`src/rtl/bmm_pkg.sv`:
```
// bmm_pkg: shared types and constants for the bmm fixed-point datapath.
package bmm_pkg;
    typedef enum logic [1:0] {IDLE, CALC, DONE} state_t;
    localparam int BMM_WIDTH = 4;
    localparam int BMM_FRAC = 4;
    function automatic int max_signed(int w);
        return (1 << (w - 1)) - 1;
    endfunction
    function automatic int min_signed(int w);
        return -(1 << (w - 1));
    endfunction
endpackage

```
`src/rtl/div_fixed_step.sv`:
```
// div_fixed_step: one restoring shift-subtract step of the divider.
module div_fixed_step
    import bmm_pkg::*;
#(
    parameter int WIDTH = BMM_WIDTH
) (
    input  logic [WIDTH:0]   rem,
    input  logic             nbit,
    input  logic [WIDTH-1:0] divisor,
    output logic [WIDTH:0]   rem_next,
    output logic             qbit
);
    logic [WIDTH+1:0] wide, dext;
    always_comb begin
        wide = {rem, nbit};
        dext = {2'b00, divisor};
        qbit = wide >= dext;
        rem_next = qbit ? (WIDTH+1)'(wide - dext) : (WIDTH+1)'(wide);
    end
endmodule

```
`src/rtl/div_fixed.sv`:
```
// div_fixed: sequential signed fixed-point divider, quotient = (dividend << FRAC) / divisor.
// Define DIV_FIXED_SATURATE_EN to saturate overflowing quotients; otherwise they wrap.
module div_fixed
    import bmm_pkg::*;
#(
    parameter int WIDTH = BMM_WIDTH,
    parameter int FRAC  = BMM_FRAC
) (
    input  logic             clk,
    input  logic             rst,
    input  logic             in_valid,
    output logic             in_ready,
    input  logic [WIDTH-1:0] dividend,
    input  logic [WIDTH-1:0] divisor,
    output logic             out_valid,
    input  logic             out_ready,
    output logic [WIDTH-1:0] quotient,
    output logic             overflow,
    output logic             div_by_zero
);
    localparam int N = WIDTH + FRAC;
    localparam int CW = $clog2(N);
    localparam logic signed [N:0] q_max = (N+1)'(max_signed(WIDTH));
    localparam logic signed [N:0] q_min = (N+1)'(min_signed(WIDTH));
    localparam logic [WIDTH-1:0] w_max = WIDTH'(max_signed(WIDTH));
    localparam logic [WIDTH-1:0] w_min = WIDTH'(min_signed(WIDTH));

    state_t state, state_next;
    logic sign, qbit, ovf;
    logic [N-1:0] num, qfull;
    logic [N-2:0] qmag;
    logic [WIDTH-1:0] dvs, dividend_mag, divisor_mag, result;
    logic [WIDTH:0] rem, rem_next;
    logic [CW-1:0] cnt;
    logic signed [N:0] q;

    div_fixed_step #(.WIDTH(WIDTH)) u_step (
        .rem(rem), .nbit(num[N-1]), .divisor(dvs), .rem_next(rem_next), .qbit(qbit)
    );

    assign in_ready = state == IDLE;
    assign out_valid = state == DONE;

    always_comb begin
        dividend_mag = dividend[WIDTH-1] ? -dividend : dividend;
        divisor_mag = divisor[WIDTH-1] ? -divisor : divisor;
        qfull = {qmag, qbit};
        q = sign ? -$signed({1'b0, qfull}) : $signed({1'b0, qfull});
        ovf = q > q_max || q < q_min;
`ifdef DIV_FIXED_SATURATE_EN
        result = ovf ? (sign ? w_min : w_max) : q[WIDTH-1:0];
`else
        result = q[WIDTH-1:0];
`endif
        state_next = state == IDLE ? (in_valid ? (divisor == '0 ? DONE : CALC) : IDLE)
                   : state == CALC ? (cnt == '0 ? DONE : CALC)
                   : (out_ready ? IDLE : DONE);
    end

    always_ff @(posedge clk) state <= rst ? IDLE : state_next;

    // The final step's quotient bit is folded straight into the registered result.
    always_ff @(posedge clk) begin
        if (rst) begin
            quotient <= '0;
            overflow <= 1'b0;
            div_by_zero <= 1'b0;
            sign <= 1'b0;
            num <= '0;
            dvs <= '0;
            rem <= '0;
            qmag <= '0;
            cnt <= '0;
        end else if (in_valid && in_ready) begin
            sign <= dividend[WIDTH-1] ^ divisor[WIDTH-1];
            num <= {dividend_mag, {FRAC{1'b0}}};
            dvs <= divisor_mag;
            rem <= '0;
            qmag <= '0;
            cnt <= CW'(N - 1);
            overflow <= 1'b0;
            div_by_zero <= divisor == '0;
            if (divisor == '0) quotient <= dividend[WIDTH-1] ? w_min : w_max;
        end else if (state == CALC) begin
            rem <= rem_next;
            num <= num << 1;
            qmag <= qfull[N-2:0];
            cnt <= cnt - CW'(1);
            if (cnt == '0) begin
                quotient <= result;
                overflow <= ovf;
            end
        end
    end
endmodule

```
`config.mk`:
```
export PLATFORM = ihp-sg13g2
export DESIGN_NAME = div_fixed
export DESIGN_NICKNAME = d
export VERILOG_FILES = /design/src/rtl/bmm_pkg.sv /design/src/rtl/div_fixed_step.sv /design/src/rtl/div_fixed.sv
export SDC_FILE = /design/constraint.sdc
export NUM_CORES = 1
export LEC_CHECK = 0
export BUFFER_PORTS_ARGS = -buffer_cell sg13g2_buf_4
export CAP_MARGIN = 5
export CORE_ASPECT_RATIO = 1.25
export CORE_MARGIN = 30
export CORE_UTILIZATION = 53
export CTS_CLUSTER_SIZE = 4
export DETAILED_ROUTE_END_ITERATION = 12
export PLACE_DENSITY_LB_ADDON = 0.15
export REMOVE_ABC_BUFFERS = 1
export SETUP_SLACK_MARGIN = 0.2
export SLEW_MARGIN = 20
export SYNTH_ARGS = -nofsm -noshare
export SYNTH_HDL_FRONTEND = slang
export SYNTH_HIERARCHICAL = 1
export SYNTH_SLANG_ARGS = --single-unit
```
`constraint.sdc`:
```
create_clock -name clk -period 1.5 [get_ports clk]
set_input_delay 0.15 -clock clk [delete_from_list [all_inputs] [get_ports clk]]
set_output_delay 0.15 -clock clk [all_outputs]
set_load 0.02 [all_outputs]
```
==> results of run 1 <==
## routing by layer
layer,vias up,GRT usage [%],wire [um]
Metal1,930,-,-
Metal2,747,12.8,3490
Metal3,43,6.51,2560
Metal4,0,0.143,284
Metal5,-,0,0
## cell usage after synthesis (all sizes together)
cell / number
xnor2: 13
dfrbpq: 32
nor2b: 7
or3: 1
a221oi: 5
nand4: 1
and2: 4
o21ai: 10
nand2b: 8
buf: 9
nor3: 13
nand2: 40
a21oi: 25
xor2: 2
nor2: 19
nand3b: 2
or2: 3
nand3: 9
mux2: 1
tiehi: 1
inv: 9
a21o: 1
and3: 2
nor4: 10
## state kept, by name, summed over array words and instances, names as in the netlist
name         cells
num              4
sign             1
cnt              3
overflow         1
rem              5
dvs              4
div_by_zero      1
qmag             7
state            2
quotient         4
## worst max-delay path by stage
| stage | startpoint | to | slack, ns | cells after the start |
|---|---|---|---|---|
| after global placement | dvs[0] | quotient[2] | 0.10 | 11 |
| after detailed placement | dvs[0] | quotient[2] | 0.03 | 11 |
| after global routing | dvs[0] | quotient[3] | -0.12 | 12 |
| after floorplan | dvs[0] | quotient[3] | -0.03 | 10 |
| after CTS | dvs[0] | quotient[3] | 0.02 | 12 |
| final | dvs[0] | quotient[3] | -0.005 | 12 |
## stage by stage
stage / cell area, um2 / power [mW] / TNS (ns) / hold slack, ns
finish: 4190 / 2.03 / -0.00614 / 0.0862
global route: 4190 / 2.12 / -0.365 / 0.0680
CTS: 4160 / 2.04 / 0 / 0.0762
detailed placement: 3990 / 1.61 / 0 / 0.290
global placement: 3990 / 1.60 / 0 / 0.287
floorplan: 3540 / 1.47 / -0.0270 / 0.203
## kinds of logic (layout without fill, tap and decap cells)
family                 Yosys count  count (layout)  synth area share [%]
AO/OA/AOI/OAI                   41              41                  11.9
XOR/XNOR                        15              15                  6.42
other                            1              32                 0.214
AND/OR/NAND/NOR                119             119                  30.9
multiplexers                     1               1                 0.535
buffers and inverters           18              65                  3.90
flip-flops                      32              32                  46.2
## report_power, final
part | switching, mW | internal, mW | total [mW]
combinational | 0.198 | 0.165 | 0.363
sequential | 0.0286 | 1.22 | 1.25
clock | 0.198 | 0.219 | 0.416
total | 0.424 | 1.61 | 2.03
## placed cells by master (no fill, tap or decap), drive strengths merged, types with 4 or more instances in the layout
cell type	netlist	routed
a21oi	25	25
and2	4	4
nor2	19	19
nor2b	7	7
nand2	40	40
dfrbpq	32	32
tiehi	1	32
inv	9	9
nand3	9	9
buf	9	56
nand2b	8	8
o21ai	10	10
a221oi	5	5
xnor2	13	13
nor4	10	10
nor3	13	13
## worst max-delay path, stage by stage, from the launching register on
cell and delay (ns):
dfrbpq_1 0.19, nor2b_2 0.12, a221oi_1 0.10, buf_1 0.10, nor4_2 0.14, or2_1 0.10, nand3_1 0.12, buf_1 0.11
nor3_2 0.08, nand2b_1 0.10, xnor2_1 0.10, nor2_1 0.06, o21ai_1 0.08
## layout make-up
class                      instances  area [um2]
clock buffer                       9         131
sequential                        32        1570
tie                               32         232
timing repair buffer              47         484
multi-input combinational        176        1710
fill                             322        1990
inverter                           9        54.4
## timing repair
action | 4_1_cts | 5_1_grt
setup buffers | 2 | 2
pin swaps | 5 | 2
gates resized for setup | 4 | 2
endpoints found under the setup margin | 6 | 11
==> flow_metrics.tcl, run 1 <==
set metrics [dict create \
    power-per-cell-area_nw_per_um2 485 \
    setup_viol 2 \
    dp.cells 292 \
    path_clk_slew_ns 0.04 \
    grt_pass1_vias 1734 \
    critPathLaunchType "register" \
    finClkSkew_ns 0.00623 \
    grt_pass1_wl_mm 10.2 \
    min-delay-start "rst" \
    r2r-start "dvs[0]" \
    hold_depth 2 \
    max_freq_ghz 0.664 \
    synth.area.top_cells "dfrbpq_1 (46%), nand2_1 (8.6%), a21oi_1 (6.7%)" \
    cts.sink_count 32 \
    worstPathMaxFanout 3 \
    ios 20 \
    drc 0 \
    taps 0 \
    maxCapViolCount 0 \
    io_buffer_count 19 \
    coreArea_um2 6180 \
    end_kind "register" \
    arrival_ns 1.60 \
    min_period_ns 1.51 \
    syn_to_final_growth_pct 23.4 \
    finalWorstSetupSlack_ns -0.00500 \
    leakage_nw 142 \
    syn_area_um2 3390 \
    cp.required_ns 1.59 \
    r2r.worst_path.cells 12 \
    cts_max_path_buffers 2 \
    yosysTopAreaCell "dfrbpq_1" \
    rrSetupSlack_ns -0.005 \
    die_y_um 149 \
    hpwlAfterDp_mm 4.92 \
    final_max_slew_viol_count 0 \
    dr.pass1.iters 4 \
    drv_fanout 0 \
    first_iter_violations 84 \
    die_area_um2 19700 \
    dp_slack_ns 0.0303 \
    place.gp.congestion 0.486 \
    synth_warnings 4 \
    grt_max_degree 9 \
    cts_tree "done" \
    min_to "state[1]" \
    clk_root_buffer_cell "buf_4" \
    rows 23 \
    rsz0062_at_grt "yes" \
    wl_per_cell_um 20.8 \
    tightest_slew_ns 0.263 \
    violations "setup timing" \
    status "finished, violations left" \
    layout.cells.non_filler 305 \
    ctsHoldBuffers 0 \
    path_class "reg2reg" \
    synthCells 227 \
    finalHoldViolations 0 \
    holdCritPathClass "in2reg" \
    grt_overflow_total 0 \
    netlist.area_leader.share_pct 46.2 \
    routed-via-count 1720 \
    chipWidth_um 132 \
    track_usage_pct 4.64 \
    synth.lib_cells_used.distinct 31 \
    clk_latency_ns 0.22 \
    ir_drop_v 0.00510 \
    antenna_found_initial 0 \
    htree_levels 3 \
    drive_above_1_share_pct 13.4 \
    antenna_cells 0 \
    initial_core_util_pct 54.9 \
    reg2reg_to "quotient[3]" \
    period_share_pct 100 \
    via_per_inst 5.64 \
    num-nets-final 319 \
    cts_made_buffers 9 \
    seq_area_frac_synth_pct 46.2 \
    utilization_pct 67.8 \
    ant_nets 0 \
    slew_headroom_pct 89.5 \
    routed_wirelength_mm 6.33 \
    ys_ff_latch 32 \
    syn_avg_cell_area_um2 14.9 \
]
Power figures use the tool's default switching activity.
==> inputs of run 2 (changes only) <==
--- a/config.mk
+++ b/config.mk
@@ -6,10 +6,11 @@
 export NUM_CORES = 1
 export LEC_CHECK = 0
 export BUFFER_PORTS_ARGS = -buffer_cell sg13g2_buf_4
-export CAP_MARGIN = 5
+export CELL_PAD_IN_SITES_DETAIL_PLACEMENT = 1
+export CELL_PAD_IN_SITES_GLOBAL_PLACEMENT = 2
 export CORE_ASPECT_RATIO = 1.25
 export CORE_MARGIN = 30
-export CORE_UTILIZATION = 53
+export CORE_UTILIZATION = 35
 export CTS_CLUSTER_SIZE = 4
 export DETAILED_ROUTE_END_ITERATION = 12
 export PLACE_DENSITY_LB_ADDON = 0.15
==> flow_metrics.tcl, run 2 (same netlist as run 1, synthesis figures left out) <==
set metrics [dict create \
    final_cell_mix "nand2_1 (39), tiehi (32), dfrbpq_1 (30)" \
    rsz0062_at_grt "yes" \
    cts_tree "done" \
    routed-via-count 1698 \
    coreArea_um2 9580 \
    maxCapViolCount 0 \
    regMostFlops "qmag" \
    holdCritPathClass "in2reg" \
    arrival_ns 1.64 \
    drc 0 \
    wl_per_cell_um 22.8 \
    critPathLaunchType "register" \
    wl_metal3_mm 2.70 \
    period_share_pct 103 \
    dr.pass1.iters 4 \
    syn_to_final_growth_pct 26.8 \
    finClkSkew_ns 0.00328 \
    ir_drop_v 0.00209 \
    num-nets-final 325 \
    path_class "reg2reg" \
    htree_levels 3 \
    tightest_slew_ns 0.251 \
    place.gp.congestion 0.486 \
    cts.sink_count 32 \
    cts_made_buffers 9 \
    worstPathMaxFanout 4 \
    fill_cells 718 \
    grt_pass1_vias 1795 \
    io_buffer_count 19 \
    hold_slack_ns 0.0932 \
    largest_register_ff_count 7 \
    slew_headroom_pct 90.0 \
    rows 29 \
    finalHoldViolations 0 \
    ant_nets 0 \
    clk_latency_ns 0.22 \
    initial_core_util_pct 35.4 \
    multi_input_area_um2 1780 \
    die_y_um 170 \
    drv_fanout 0 \
    via_per_inst 5.46 \
    wl_metal2_mm 4.32 \
    track_usage_pct 4.06 \
    finalWorstSetupSlack_ns -0.0410 \
    hpwlAfterDp_mm 5.51 \
    die_area_um2 25200 \
    min_period_ns 1.54 \
    drive_above_1_share_pct 17.7 \
    cp.required_ns 1.60 \
    ios 20 \
    end_kind "register" \
    grt_max_degree 9 \
    chipWidth_um 148 \
    cts_max_path_buffers 2 \
    mostFrequentLayoutCell "nand2_1" \
    regArea_um2 1570 \
    setup_viol 2 \
    reg.largest.list "qmag (7), rem (5)" \
    clk_root_buffer_cell "buf_4" \
    antenna_cells 0 \
    wl_metal4_um 51 \
    power-per-cell-area_nw_per_um2 478 \
    grt_pass1_wl_mm 11.5 \
    max_freq_ghz 0.649 \
    taps 0 \
    routed_wirelength_mm 7.08 \
    path_clk_slew_ns 0.04 \
    violations "setup timing" \
    leakage_nw 311 \
    first_iter_violations 76 \
    grt_overflow_total 0 \
    utilization_pct 44.9 \
    final_max_slew_viol_count 0 \
    antenna_found_initial 0 \
    status "finished, violations left" \
    ctsHoldBuffers 0 \
]
run 2: cell count changes in the layout (fill, tap and decap cells not counted), sizes merged:
cell | before | now
buf | 56 | 62
run 2: critical path, stage by stage (launching register included):
cell	delay [ns]
dfrbpq_1	0.18
nor2b_2	0.12
a221oi_1	0.11
buf_1	0.10
nor4_2	0.16
or2_1	0.10
nand3_1	0.12
buf_2	0.13
nand2_2	0.03
xnor2_1	0.09
o21ai_1	0.08
or2_1	0.13
a21oi_2	0.06
run 2: cell type report:
| class | count | area share, % |
|---|---|---|
| Clock buffer | 9 | 3.04 |
| Inverter | 9 | 1.31 |
| Multi-Input combinational cell | 176 | 41.4 |
| Sequential cell | 32 | 36.5 |
| Tie cell | 32 | 5.40 |
| Timing Repair Buffer | 53 | 12.4 |
run 2: worst paths after layout:
kind	slack [ns]	startpoint	cells after the start	endpoint
max	-0.04	dvs[0]	12	quotient[1]
min	0.09	rst	2	quotient[1]
max reg2reg	-0.04	dvs[0]	12	quotient[1]
min reg2reg	0.30	quotient[0]	2	quotient[0]
run 2: metrics by stage:
stage	cells	total power [mW]	setup TNS [ns]	instance area, um2	setup WS, ns
after CTS	305	2.06	0	4190	0.0172
after global placement	292	1.61	0	3990	0.0557
after floorplan	249	1.47	-0.0270	3540	-0.0270
after detailed placement	292	1.62	0	3990	0.0208
after global routing	311	2.17	-0.372	4300	-0.127
final	311	2.06	-0.0520	4300	-0.0410
run 2: layer usage:
metal / track usage, % / up-vias / part of all wire [%]
Metal3: 5.58 / 11 / 38
Metal2: 11.3 / 751 / 61
Metal4: 0 / 0 / 0.72
Metal5: 0 / - / 0
Metal1: - / 936 / -
run 2: what timing repair did:
action / CTS / global route
setup buffers: 4 / 6
gates resized for setup: 6 / 14
endpoints found under the setup margin: 7 / 11
pin swaps: 8 / 13
gates cloned: 0 / 0
run 2: report_power, final:
group	internal (mW)	total [mW]	switching, mW
sequential	1.22	1.25	0.0317
combinational	0.177	0.388	0.211
clock	0.219	0.416	0.197
==> inputs of run 3 (changes only) <==
--- a/config.mk
+++ b/config.mk
@@ -5,7 +5,7 @@
 export SDC_FILE = /design/constraint.sdc
 export NUM_CORES = 1
 export LEC_CHECK = 0
-export BUFFER_PORTS_ARGS = -buffer_cell sg13g2_buf_4
+export BUFFER_PORTS_ARGS = -buffer_cell sg13g2_buf_2
 export CELL_PAD_IN_SITES_DETAIL_PLACEMENT = 1
 export CELL_PAD_IN_SITES_GLOBAL_PLACEMENT = 2
 export CORE_ASPECT_RATIO = 1.25
==> flow_metrics.tcl, run 3 (same netlist as run 1, synthesis figures left out) <==
set metrics [dict create \
    power-per-cell-area_nw_per_um2 496 \
    intPower_mw 1.60 \
    path_buf_inv 4 \
    reg2reg_to "overflow" \
    status "finished clean" \
    syn_to_final_growth_pct 21.9 \
    drc 0 \
    rows 29 \
    taps 0 \
    track_usage_pct 4.07 \
    cp_slowest_cell "dfrbpq_1" \
    drive_above_1_share_pct 15.6 \
    clk_root_buffer_cell "buf_4" \
    cp_top_family "simple AND/OR/NAND/NOR gates" \
    cts_max_path_buffers 2 \
    worstPathMaxFanout 3 \
    hpwlAfterDp_mm 5.56 \
    routed-via-count 1694 \
    power_frac_seq_pct 61.1 \
    arrival_ns 1.59 \
    setup_tns_ns 0 \
    ctsHoldBuffers 0 \
    wl_per_cell_um 23.4 \
    grt_overflow_total 0 \
    chipWidth_um 148 \
    wl_metal2_mm 4.35 \
    min-delay-start "rst" \
    finClkSkew_ns 0.00775 \
    cp.required_ns 1.61 \
    finalHoldViolations 0 \
    max_freq_ghz 0.675 \
    rrSetupSlack_ns 0.02 \
    period_share_pct 98.7 \
    wl_metal3_mm 2.80 \
    critPathLaunchType "register" \
    utilization_pct 43.2 \
    cts_made_buffers 9 \
    tightest_slew_ns 0.339 \
    htree_levels 3 \
    r2r-start "dvs[0]" \
    min_period_ns 1.48 \
    cp-endpoint "overflow" \
    wl_metal4_um 17 \
    io_buffer_count 19 \
    holdCritPathClass "in2reg" \
    cp-startpoint "dvs[0]" \
    maxCapViolCount 0 \
    cp_num_cells 13 \
    pwr-share-clk_pct 20.8 \
    ir_drop_v 0.00453 \
    final_cell_mix "nand2_1 (38), tiehi (32), dfrbpq_1 (31)" \
    largest_register_ff_count 7 \
    cp_cell_sequence "nor2b_2 -> a221oi_1 -> buf_2 -> nor3_2 -> nand2b_1 -> nand3_1 -> buf_1 -> nor3_2 -> buf_1 -> buf_2 -> nand2_2 -> a21oi_2 -> nor3_1" \
    drv_fanout 0 \
    clk_latency_ns 0.23 \
    p_switching_uw 447 \
    ant_nets 0 \
    initial_core_util_pct 35.4 \
    die_y_um 170 \
    finalWorstSetupSlack_ns 0.0194 \
    grt_pass1_vias 1761 \
    place.gp.congestion 0.488 \
    num-nets-final 321 \
    antenna_cells 0 \
    setup_viol 0 \
    mostFrequentLayoutCell "nand2_1" \
    slew_headroom_pct 86.5 \
    layout.cells.non_filler 307 \
    end_kind "register" \
    antenna_found_initial 0 \
    cts_tree "done" \
    cts.sink_count 32 \
    routed_wirelength_mm 7.17 \
    via_per_inst 5.52 \
    grt_max_degree 9 \
    rsz0062_at_grt "yes" \
    crit_path_max_incr_delay_ns 0.18 \
    leakage_nw 328 \
    dr.pass1.iters 4 \
    regMostFlops "qmag" \
    dp.cells 291 \
    r2r.worst_path.cells 13 \
    reg.largest.list "qmag (7), rem (5)" \
    final_max_slew_viol_count 0 \
    path_class "reg2reg" \
    coreArea_um2 9580 \
    power_frac_comb_pct 18.0 \
    grt_pass1_wl_mm 11.3 \
    swShare_pct 21.8 \
    dp_slack_ns 0.0455 \
    ios 20 \
    path_clk_slew_ns 0.04 \
    die_area_um2 25200 \
    first_iter_violations 83 \
]
run 3: cell types whose count changed in the layout (fill, tap and decap cells not counted), sizes merged:
| cell | previous run | this run |
|---|---|---|
| buf | 62 | 58 |
run 3: layout make-up:
cell class              count  area, um2
repair buffers             49        397
tie cells                  32        232
clock buffers               9        131
multi-input cells         176       1750
flip-flops and latches     32       1570
fillers                   694       5440
inverters                   9       54.4
run 3: repair_timing:
item	CTS	global route
resized for setup	6	7
cloned	0	0
setup endpoints to repair	6	9
setup buffers	5	2
pin swaps	12	5
run 3: layer usage:
metal | share of wire, % | GRT usage, %
Metal3 | 39 | 5.72
Metal5 | 0 | 0
Metal2 | 61 | 11.2
Metal4 | 0.24 | 0
run 3: worst min-delay path by stage:
stage                        endpoint  slack, ns  depth (start not counted)
final                          dvs[3]       0.12                          2
after global routing      quotient[2]       0.11                          2
after CTS                      dvs[3]       0.11                          2
after detailed placement     overflow       0.29                          2
after global placement       overflow       0.29                          2
after floorplan                cnt[0]       0.20                          1
run 3: through the flow:
| step | hold slack [ns] | total power [mW] | cell area, um2 |
|---|---|---|---|
| after floorplan | 0.203 | 1.47 | 3540 |
| after global placement | 0.288 | 1.60 | 3880 |
| after detailed placement | 0.291 | 1.60 | 3880 |
| after CTS | 0.110 | 2.05 | 4080 |
| after global routing | 0.108 | 2.15 | 4140 |
| final | 0.123 | 2.05 | 4140 |
run 3: power groups by stage:
stage / logic, mW / clock network (mW) / registers (mW)
detailed placement: 0.337 / 0 / 1.27
CTS: 0.357 / 0.444 / 1.25
global placement: 0.335 / 0 / 1.26
global route: 0.414 / 0.475 / 1.26
finish: 0.369 / 0.427 / 1.25
floorplan: 0.208 / 0 / 1.26
